`config.mk`:
```
export PLATFORM = ihp-sg13g2
export DESIGN_NAME = lm07_sensor_emu
export DESIGN_NICKNAME = d
export VERILOG_FILES = /design/src/rtl/lm07_sensor_emu.sv
export SDC_FILE = /design/constraint.sdc
export NUM_CORES = 1
export LEC_CHECK = 0
export BUFFER_PORTS_ARGS = -buffer_cell sg13g2_buf_2
export CAP_MARGIN = 20
export CORE_UTILIZATION = 45
export CTS_BUF_LIST = sg13g2_buf_8
export CTS_CLUSTER_SIZE = 6
export DETAILED_ROUTE_END_ITERATION = 6
export PLACE_DENSITY_LB_ADDON = 0.08
export SLEW_MARGIN = 20
export SYNTH_ARGS = -nofsm -noshare
export SYNTH_HDL_FRONTEND = slang
export SYNTH_SLANG_ARGS = --single-unit
```
`constraint.sdc`:
```
create_clock -name SYSCLK -period 1.25 [get_ports SYSCLK]
set_input_delay 0.25 -clock SYSCLK [delete_from_list [all_inputs] [get_ports SYSCLK]]
set_output_delay 0.25 -clock SYSCLK [all_outputs]
set_load 0.05 [all_outputs]
```
`src/rtl/lm07_sensor_emu.sv`:
```
// rtl/lm07_sensor_emu.sv - SPI responder emulating an LM07 temperature sensor
//
// Ports:
//   SYSCLK      in   system clock, all state on rising edge
//   RST         in   asynchronous active-high reset
//   CS          in   SPI chip select, active low, asynchronous
//   SCK         in   SPI clock, idles low, asynchronous
//   temp_in     in   [7:0] {sign, magnitude} to load
//   temp_load   in   one-cycle load strobe for temp_in
//   SIO         out  serial data, MSB first, updated after SCK falls
//   SIO_OE      out  tri-state enable, high while a frame is active
//   busy        out  high in LOAD and SHIFT
//   frame_done  out  one-cycle pulse at frame end
//   frame_short out  qualifies frame_done: LSB never presented
//   temp_reg    out  [7:0] stored temperature {sign, mag}

module lm07_sensor_emu #(
  parameter int          FRAME_BITS = 16,
  parameter logic [6:0]  MAX_MAG    = 7'd99,
  parameter logic [7:0]  RESET_TEMP = 8'h19,
  parameter logic [7:0]  TRAILER    = 8'h00,
  parameter logic        PAD_BIT    = 1'b0
) (
  input  logic       SYSCLK,
  input  logic       RST,
  input  logic       CS,
  input  logic       SCK,
  input  logic [7:0] temp_in,
  input  logic       temp_load,
  output logic       SIO,
  output logic       SIO_OE,
  output logic       busy,
  output logic       frame_done,
  output logic       frame_short,
  output logic [7:0] temp_reg
);

  localparam int         CW       = 5;
  localparam logic [CW-1:0] CNT_MAX = CW'(FRAME_BITS);
  localparam logic [CW-1:0] CNT_LSB = CW'(FRAME_BITS - 1);

  typedef enum logic [1:0] {
    IDLE  = 2'd0,
    LOAD  = 2'd1,
    SHIFT = 2'd2,
    DONE  = 2'd3
  } state_t;

  state_t                state_q, state_d;
  logic                  cs_s1_q, cs_s2_q, cs_s3_q;
  logic                  cs_s1_d, cs_s2_d, cs_s3_d;
  logic                  sck_s1_q, sck_s2_q, sck_s3_q;
  logic                  sck_s1_d, sck_s2_d, sck_s3_d;
  logic [1:0]            warm_q, warm_d;
  logic                  armed_q, armed_d;
  logic                  pend_q, pend_d;
  logic [FRAME_BITS-1:0] shift_q, shift_d;
  logic [CW-1:0]         cnt_q, cnt_d;
  logic [7:0]            temp_q, temp_d;

  logic                  cs_fall;
  logic                  sck_fall;
  logic [6:0]            load_mag;
  logic [15:0]           word_full;
  logic [FRAME_BITS-1:0] frame_word;

  always_ff @(posedge SYSCLK or posedge RST) begin
    if (RST) begin
      state_q  <= IDLE;
      cs_s1_q  <= 1'b1;
      cs_s2_q  <= 1'b1;
      cs_s3_q  <= 1'b1;
      sck_s1_q <= 1'b0;
      sck_s2_q <= 1'b0;
      sck_s3_q <= 1'b0;
      warm_q   <= 2'd0;
      armed_q  <= 1'b0;
      pend_q   <= 1'b0;
      shift_q  <= '0;
      cnt_q    <= '0;
      temp_q   <= RESET_TEMP;
    end else begin
      state_q  <= state_d;
      cs_s1_q  <= cs_s1_d;
      cs_s2_q  <= cs_s2_d;
      cs_s3_q  <= cs_s3_d;
      sck_s1_q <= sck_s1_d;
      sck_s2_q <= sck_s2_d;
      sck_s3_q <= sck_s3_d;
      warm_q   <= warm_d;
      armed_q  <= armed_d;
      pend_q   <= pend_d;
      shift_q  <= shift_d;
      cnt_q    <= cnt_d;
      temp_q   <= temp_d;
    end
  end

  always_comb begin
    state_d  = state_q;
    shift_d  = shift_q;
    cnt_d    = cnt_q;
    temp_d   = temp_q;

    cs_s1_d  = CS;
    cs_s2_d  = cs_s1_q;
    cs_s3_d  = cs_s2_q;
    sck_s1_d = SCK;
    sck_s2_d = sck_s1_q;
    sck_s3_d = sck_s2_q;

    // The synchronizer presets are not real samples of CS. warm_q counts
    // until cs_s2_q holds a genuine sample; only then may a high CS arm the
    // fall detector, so a frame already in progress at reset release is
    // rejected.
    warm_d   = warm_q[1] ? warm_q : warm_q + 2'd1;
    armed_d  = armed_q | (warm_q[1] & cs_s2_q);

    cs_fall  = armed_q & cs_s3_q & ~cs_s2_q;
    sck_fall = sck_s3_q & ~sck_s2_q;

    // A CS fall seen outside IDLE (e.g. in DONE) is held until IDLE takes it.
    pend_d   = pend_q | cs_fall;

    load_mag = (temp_in[6:0] > MAX_MAG) ? MAX_MAG : temp_in[6:0];
    if (temp_load) begin
      temp_d = {temp_in[7] & (load_mag != 7'd0), load_mag};
    end

    word_full  = {temp_q, TRAILER};
    frame_word = word_full[15 -: FRAME_BITS];

    unique case (state_q)
      IDLE: begin
        if (pend_q | cs_fall) begin
          // Capture from temp_q here so a load in this same cycle does not
          // leak into the frame.
          state_d = LOAD;
          pend_d  = 1'b0;
          shift_d = frame_word;
          cnt_d   = '0;
        end
      end
      LOAD: begin
        state_d = SHIFT;
        cnt_d   = '0;
      end
      SHIFT: begin
        // Exit on synced CS level rather than only the edge so a rise that
        // lands during LOAD cannot strand the FSM in SHIFT.
        if (cs_s2_q) begin
          state_d = DONE;
        end else if (sck_fall) begin
          shift_d = shift_q << 1;
          if (cnt_q != CNT_MAX) begin
            cnt_d = cnt_q + 1'b1;
          end
        end
      end
      DONE: begin
        state_d = IDLE;
      end
      default: begin
        state_d = IDLE;
      end
    endcase
  end

  assign busy        = (state_q == LOAD) || (state_q == SHIFT);
  assign SIO_OE      = busy;
  assign SIO         = busy & ((cnt_q == CNT_MAX) ? PAD_BIT : shift_q[FRAME_BITS-1]);
  assign frame_done  = (state_q == DONE);
  assign frame_short = (state_q == DONE) && (cnt_q < CNT_LSB);
  assign temp_reg    = temp_q;

endmodule

```
==> parameters.txt, run 1 <==
Parameter                              Value

Yosys
  Yosys warning count    1
  Synth Instances    147
  Commonest register cell after synthesis    sg13g2_dfrbpq_1
  Sequential share of the synthesized area    0.579
  Net count of the mapped netlist    160
  Post-Synthesis Cell Area    0.00279 mm²
  Synthesis-stage register bit count    33
  Post-synthesis cell type count    28
  Per-instance average area after synthesis    19.0 µm²

STA
  Setup TNS    0 ns
  Top achievable clock speed    0.842 GHz
  Worst relative slew slack    0.907
  Max-fanout violation count    0
  Final Hold Viols    0
  Fin crit share    0.950
  Final setup violation count    0
  Total count of max-transition violations in the final report    0
  Clock period minus worst slack    1.19 ns
  Maximum clock skew at final layout    0.00245 ns
  Worst slew pin tran    0.233 ns
  Setup repair after global routing missed its margin    false

GRT
  Fraction of Metal2 tracks used by global routing    0.117
  Antenna violations before repair    0
  Maximum number of pins on one net before global-route repair    9
  GRT Metal3 Usage    0.0919
  Routing layer with the top usage in global route    Metal2
  Global-route usage over all layers    0.0517
  Metal4 routing resource usage after global routing    0
  Global-route congestion overflow total    0
  First-pass GRT wire length    7170 µm
  Number of global-route vias before repair    1209

Finish
  Number of non-filler instances in the completed layout    194
  Ant. Diodes    0
  Count of nets after finishing    202
  Layout cell share with drive strength beyond 1    0.216
  Layout fillers    322
  Area Overhead vs Synth    18.1%

Placement
  Count of buffers from port buffering    25
  Placed cell count    177
  Placer's final routability congestion estimate    0.518
  Total half-perimeter wirelength after legalization and detailed placement    3320 µm

Detailed routing
  First-pass iteration count of the detailed router    4
  Metal4 Wirelength    24 µm
  Total routed wire length on the Metal2 layer    2220 µm
  Wire length on Metal3    2160 µm
  Number of vias after detailed routing    1109
  Post-detailed-route wirelength per cell    22.7 µm
  Via density per instance    5.72
  Overall routed net length    4410 µm
  Violation count after the first detailed-routing iteration    70
  Antenna-violating nets left    0
  Residual DRC count    0

Power
  Final Power    3.66 mW
  Maximum resistive drop on vdd    6.19 mV
  Reported leakage power    182 nW
  Power Density    1110 mW/mm²

Clocking
  Clk pin slew, worst setup/hold paths    0.03 ns
  TritonCTS clock tree    built
  Worst-skew pair later-pin latency    0.17 ns
  CTS Hold Bufs    0
  TritonCTS sink count    33
  Root buffer cell    sg13g2_buf_8
  Number of buffers created by CTS    9
  H-tree level count    3
  Max clock buf depth    2

Die
  Height of the die    114 µm
  Ports placed on the boundary    26
  Die outline area    0.0130 mm²
  Starting density of the core    0.472
  Tap cell instance count    0
  Placement Rows    20
  Floorplan die width    114 µm
  Placeable core region    0.00591 mm²

Critical path
  Worst-path maximum fanout    5
  Kind of capture point of the worst setup path    output port
  Cell with the largest stage delay on the worst path    sg13g2_dfrbpq_1
  Critical path cell sequence    nor4_1, nand2_1, and3_2, buf_2
  Delay of the slowest cell on the worst path    0.20 ns
  Data arrival at the endpoint of the critical path    0.94 ns
  Count of cells along the worst register-to-register path    5
  CP Class    register to output port
  Worst path required time    1.00 ns
  Element type at the critical path start    register

Min path
  Cells on Worst Hold Path    1
  Worst min path class    primary input to register

Flow run
  Maximum Capacitance Violations    0

Outcome
  Result of the run    finished, final reports clean
[synth_stat cells (all sizes together), types with 3 or more instances]
library cell / instances / area, µm²
a21oi: 7 / 68.9
buf: 8 / 98.0
dfrbpq: 33 / 1620
inv: 18 / 98.0
mux2: 14 / 254
nand2: 8 / 61.7
nand2b: 4 / 36.3
nand3: 6 / 54.4
nand3b: 4 / 50.8
nand4: 3 / 32.7
nor2: 9 / 65.3
nor4: 4 / 43.5
o21ai: 13 / 118
[critical path, delay by kind of cell (launching register included)]
family	cells	cell delay, ns
flops	1	0.20
buf+inv	1	0.13
simple gates	3	0.44
[per-stage QoR]
stage,area [µm²],utilization,hold WS (ns),setup WS [ns]
after global placement,3020,0.511,0.185,0.225
after global routing,3300,0.558,0.154,0.00585
after floorplan,2810,-,0.184,-0.00255
after detailed placement,3020,0.511,0.186,0.219
final,3300,0.558,0.172,0.0620
after CTS,3270,0.554,0.162,0.0297
[cell usage in the layout, fill, tap and decap left out, types with 2 or more instances in the layout]
cell and n:
sg13g2_xor2_1 2, sg13g2_nor2b_1 2, sg13g2_buf_2 27, sg13g2_xnor2_1 2, sg13g2_nand3_1 6, sg13g2_buf_8 9, sg13g2_nor4_1 3, sg13g2_nand3b_1 4
sg13g2_nor2_1 9, sg13g2_inv_1 25, sg13g2_nand2_1 7, sg13g2_nand4_1 3, sg13g2_a21oi_1 6, sg13g2_o21ai_1 13, sg13g2_nand2b_1 4, sg13g2_buf_1 11
sg13g2_nor3_1 2, sg13g2_mux2_1 14, sg13g2_dfrbpq_1 32, sg13g2_a21o_1 2
[path summary, 6_finish.rpt]
check                      slack (ns)      from     endpoint
max reg2reg                      0.23   cs_s2_q     cnt_q[3]
min reg2reg                      0.19   cs_s1_q      cs_s2_q
min in group asynchronous        0.35       RST     sck_s1_q
max                              0.06  cnt_q[0]          SIO
min                              0.17       SCK     sck_s1_q
max in group asynchronous        0.55       RST  shift_q[10]
[where the power goes]
part	switching, mW	internal [mW]
combinational	0.567	0.423
clock	0.306	0.544
sequential	0.101	1.71
[repair_timing]
item | CTS | global route
resized for setup | 0 | 2
setup buffers | 0 | 1
endpoints found under the setup margin | 0 | 2
[cell type report]
cell class                 count  area, µm²  area share
sequential                    33       1620       0.491
multi-input combinational     88        992       0.301
timing repair buffer          39        339       0.103
clock buffer                   9        212      0.0644
inverter                      18       98.0      0.0297
clock inverter                 7       38.1      0.0116
[routing by layer]
metal   part of all wire  vias to the layer above
Metal3              0.49                        6
Metal2              0.50                      491
Metal5                 0                        -
Metal1                 -                      612
Metal4            0.0054                        0
[logic make-up (layout without fill, tap and decap cells)]
logic type,count (synthesis),after routing,synth area share
buffers and inverters,26,73,0.0701
xor gates and xnor gates,4,4,0.0208
and+or+nand+nor,47,47,0.158
AOI/OAI and AO/OA,23,23,0.0812
muxes,14,14,0.0909
DFF,33,33,0.579
Note: power is estimated with default switching activity, not from simulation.
==> run 2, diff against run 1 <==
- CAP_MARGIN: 20 -> 25
- clock period: 1.25 -> 1.5 ns (I/O delays scaled with it)
==> parameters.txt, run 2 (same netlist as run 1, synthesis figures left out) <==
Parameter                              Value

Outcome
  Result of the run    finished, final reports clean

STA
  Maximum clock skew at final layout    0.00376 ns
  Fin crit share    0.849
  Final setup violation count    0
  Worst slew pin tran    0.490 ns
  Final hold slack    0.193 ns
  Worst relative slew slack    0.804
  Clock period minus worst slack    1.27 ns
  Setup repair after global routing missed its margin    false
  Final Hold Viols    0
  Total count of max-transition violations in the final report    0
  Top achievable clock speed    0.785 GHz
  Setup TNS    0 ns
  Max-fanout violation count    0

Clocking
  Root buffer cell    sg13g2_buf_8
  Max clock buf depth    2
  Clk pin slew, worst setup/hold paths    0.03 ns
  Resize count post-CTS    0
  TritonCTS sink count    33
  Worst-skew pair later-pin latency    0.17 ns
  Buffer count from post-CTS setup fixing    0
  TritonCTS clock tree    built
  CTS Hold Bufs    0
  Number of buffers created by CTS    9
  H-tree level count    3

Critical path
  Worst setup startpoint    state_q[0]
  Count of cells along the worst register-to-register path    3
  Worst-path maximum fanout    8
  Data arrival at the endpoint of the critical path    0.97 ns
  Launch instance of the worst register-to-register path    state_q[1]
  Worst path required time    1.20 ns
  Element type at the critical path start    register
  Kind of capture point of the worst setup path    output port
  CP Class    register to output port

Detailed routing
  Wire length on Metal3    2190 µm
  Residual DRC count    0
  Overall routed net length    4300 µm
  Via density per instance    5.88
  Post-detailed-route wirelength per cell    22.5 µm
  Violation count after the first detailed-routing iteration    65
  First-pass iteration count of the detailed router    4
  Total routed wire length on the Metal2 layer    2080 µm
  Number of vias after detailed routing    1123
  Metal4 Wirelength    27 µm
  Antenna-violating nets left    0

Die
  Die outline area    0.0130 mm²
  Floorplan die width    114 µm
  Tap cell instance count    0
  Placement Rows    20
  Ports placed on the boundary    26
  Placeable core region    0.00591 mm²
  Height of the die    114 µm
  Starting density of the core    0.472

Min path
  Worst min path class    register to register
  Hold_sp    cs_s1_q
  Cells on Worst Hold Path    0

GRT
  First-pass GRT wire length    7080 µm
  Routing layer with the top usage in global route    Metal2
  Global-route usage over all layers    0.0524
  Antenna violations before repair    0
  Fraction of Metal2 tracks used by global routing    0.119
  GRT Metal3 Usage    0.0931
  Number of global-route vias before repair    1197
  Maximum number of pins on one net before global-route repair    9
  Metal4 routing resource usage after global routing    0
  Global-route congestion overflow total    0

Placement
  Area of placed instances    0.00300 mm²
  Placed cell count    175
  Placer's final routability congestion estimate    0.508
  Total half-perimeter wirelength after legalization and detailed placement    3280 µm
  Count of buffers from port buffering    25

Finish
  Summed area of non-filler cells in the final layout    0.00325 mm²
  Area Overhead vs Synth    16.4%
  Most frequent cells in the layout    sg13g2_dfrbpq_1, sg13g2_inv_1, sg13g2_buf_2
  Layout fillers    348
  Count of nets after finishing    199
  FF/Latch Area    0.00162 mm²
  Most frequent standard cell in the layout excluding fill and tap cells    sg13g2_dfrbpq_1
  Layout cell share with drive strength beyond 1    0.188
  Number of non-filler instances in the completed layout    191
  Ant. Diodes    0
  Area used by multi-input combinational logic    982 µm²

Flow run
  Maximum Capacitance Violations    0

Power
  Reported leakage power    181 nW
  Maximum resistive drop on vdd    7.02 mV
  Power Density    928 mW/mm²
[run 2: cell types whose count changed in the layout (fill, tap and decap cells not counted), sizes merged]
cell / before / now
buf: 48 / 45
[run 2: final timing paths]
kind                                to  slack (ns)
setup / recovery           frame_short        0.23
hold / removal                 cs_s2_q        0.19
setup reg to reg            shift_q[9]        0.31
hold reg to reg                cs_s2_q        0.19
max in group asynchronous     cnt_q[4]        0.79
min in group asynchronous  temp_reg[0]        0.40
[run 2: cell type report]
type                    count  share of cell area
clock inverters             7              0.0117
multi-input cells          88               0.302
repair buffers             36              0.0943
clock buffers               9              0.0653
inverters                  18              0.0301
flip-flops and latches     33               0.497
[run 2: per-layer routing]
| layer | vias up | share of wire |
|---|---|---|
| Metal5 | - | 0 |
| Metal4 | 0 | 0.0063 |
| Metal3 | 6 | 0.51 |
| Metal2 | 506 | 0.48 |
| Metal1 | 611 | - |
[run 2: metrics by stage]
| stage | util | power (mW) | setup WS (ns) |
|---|---|---|---|
| finish | 0.550 | 3.02 | 0.226 |
| global route | 0.550 | 3.16 | 0.103 |
| CTS | 0.550 | 3.04 | 0.214 |
| detailed placement | 0.508 | 2.33 | 0.305 |
| global placement | 0.508 | 2.31 | 0.365 |
| floorplan | - | 2.19 | 0.145 |
[run 2: worst max-delay path: stages (launching register included)]
cell	delay, ns
sg13g2_dfrbpq_1	0.28
sg13g2_inv_1	0.16
sg13g2_nor4_1	0.17
sg13g2_buf_2	0.18
[run 2: report_power, final]
group / switching (mW) / total [mW] / internal (mW)
combinational: 0.466 / 0.803 / 0.336
sequential: 0.0837 / 1.51 / 1.43
clock: 0.254 / 0.707 / 0.453
total: 0.804 / 3.02 / 2.22
==> run 3, diff against run 2 <==
- clock period: 1.5 -> 1.1 ns (I/O delays scaled with it)
==> parameters.txt, run 3 (same netlist as run 1, synthesis figures left out) <==
Parameter                              Value

Placement
  Placer's final routability congestion estimate    0.512
  Area of placed instances    0.00306 mm²
  Placed cell count    179
  Total half-perimeter wirelength after legalization and detailed placement    3370 µm
  Count of buffers from port buffering    25

Clocking
  Number of buffers created by CTS    9
  Max clock buf depth    2
  Root buffer cell    sg13g2_buf_8
  CTS Hold Bufs    0
  TritonCTS sink count    33
  Worst-skew pair later-pin latency    0.17 ns
  TritonCTS clock tree    built
  H-tree level count    3
  Clk pin slew, worst setup/hold paths    0.03 ns

Critical path
  Register-to-Register Setup Slack    0.10 ns
  Kind of capture point of the worst setup path    output port
  Data arrival at the endpoint of the critical path    0.80 ns
  Crit Reg-Reg Endpoint    cnt_q[4]
  CP Class    register to output port
  Count of cells along the worst register-to-register path    5
  Element type at the critical path start    register
  Worst-path maximum fanout    5
  Worst path required time    0.88 ns
  Launch instance of the worst register-to-register path    cs_s2_q

STA
  Top achievable clock speed    0.978 GHz
  Worst slew pin tran    0.232 ns
  Setup repair after global routing missed its margin    false
  Max-fanout violation count    0
  Final Hold Viols    0
  Worst relative slew slack    0.907
  Total count of max-transition violations in the final report    0
  Setup TNS    0 ns
  Final hold slack    0.143 ns
  Maximum clock skew at final layout    0.00326 ns
  Final setup violation count    0
  Fin crit share    0.929
  Clock period minus worst slack    1.02 ns

Min path
  Hold_sp    SCK
  Cells on Worst Hold Path    1
  Worst min path class    primary input to register
  Worst hold path endpoint    sck_s1_q

Die
  Floorplan die width    114 µm
  Starting density of the core    0.472
  Placement Rows    20
  Die outline area    0.0130 mm²
  Placeable core region    0.00591 mm²
  Height of the die    114 µm
  Ports placed on the boundary    26
  Tap cell instance count    0

GRT
  First-pass GRT wire length    7330 µm
  Global-route usage over all layers    0.0530
  Number of global-route vias before repair    1271
  Antenna violations before repair    0
  Maximum number of pins on one net before global-route repair    9
  Global-route congestion overflow total    0

Finish
  Layout fillers    318
  FF/Latch Area    0.00162 mm²
  Ant. Diodes    0
  Fin util    0.576
  Summed area of non-filler cells in the final layout    0.00341 mm²
  Number of non-filler instances in the completed layout    201
  Area Overhead vs Synth    21.9%
  Most frequent cells in the layout    sg13g2_dfrbpq_1, sg13g2_buf_2, sg13g2_inv_1
  Most frequent standard cell in the layout excluding fill and tap cells    sg13g2_dfrbpq_1
  Count of nets after finishing    209
  Layout cell share with drive strength beyond 1    0.239
  Area used by multi-input combinational logic    0.00101 mm²

Detailed routing
  Number of vias after detailed routing    1161
  First-pass iteration count of the detailed router    4
  Overall routed net length    4470 µm
  Via density per instance    5.78
  Antenna-violating nets left    0
  Violation count after the first detailed-routing iteration    52
  Post-detailed-route wirelength per cell    22.2 µm
  Residual DRC count    0

Outcome
  Result of the run    finished, final reports clean

Power
  Power Density    1260 mW/mm²
  Reported leakage power    179 nW
  Maximum resistive drop on vdd    7.54 mV

Flow run
  Maximum Capacitance Violations    0
-- run 3: changes by cell type in the layout (fill, tap and decap cells not counted), sizes merged --
cell  before  now
buf       45   55
-- run 3: area by class of cell --
cell class                      instances  share of cell area
Inverter                               18              0.0293
Multi-Input combinational cell         88               0.298
Timing Repair Buffer                   46               0.123
Clock buffer                            9              0.0623
Clock inverter                          7              0.0112
Sequential cell                        33               0.477
-- run 3: stage by stage --
stage / power (mW) / worst slack [ns]
finish: 4.29 / 0.0776
CTS: 4.23 / 0.0127
global route: 4.48 / 0.00733
detailed placement: 3.24 / 0.117
floorplan: 3.02 / -0.123
global placement: 3.22 / 0.120
-- run 3: worst max-delay path by stage --
stage,from,endpoint,slack [ns],cells past startpoint
6_report,cnt_q[2],SIO,0.08,4
3_5_place_dp,state_q[1],shift_q[10],0.12,5
2_1_floorplan,state_q[0],SIO,-0.12,3
5_1_grt,cnt_q[2],SIO,0.007,4
3_3_place_gp,cnt_q[0],SIO,0.12,4
4_1_cts,cnt_q[0],SIO,0.01,4
-- run 3: repair_timing --
action                     4_1_cts  5_1_grt
pin swaps                        1        4
setup endpoints to repair        1        3
setup buffers                    1        5
gates resized for setup          1        8
-- run 3: where the power goes --
| group | switching [mW] | internal, mW | total (mW) |
|---|---|---|---|
| sequential | 0.114 | 1.95 | 2.07 |
| combinational | 0.679 | 0.576 | 1.26 |
| clock | 0.345 | 0.618 | 0.963 |
-- run 3: metal layers --
metal | GRT usage | up-vias | routed length, µm
Metal3 | 0.0939 | 8 | 2160
Metal1 | - | 623 | -
Metal4 | 0 | 0 | 58
Metal5 | 0 | - | 0
Metal2 | 0.121 | 530 | 2250
-- run 3: worst max-delay path, cell delays in order, from the launching register on --
cell             delay (ns)
sg13g2_dfrbpq_2        0.20
sg13g2_nor4_2          0.14
sg13g2_nand2_1         0.09
sg13g2_and3_2          0.12
sg13g2_buf_8           0.09
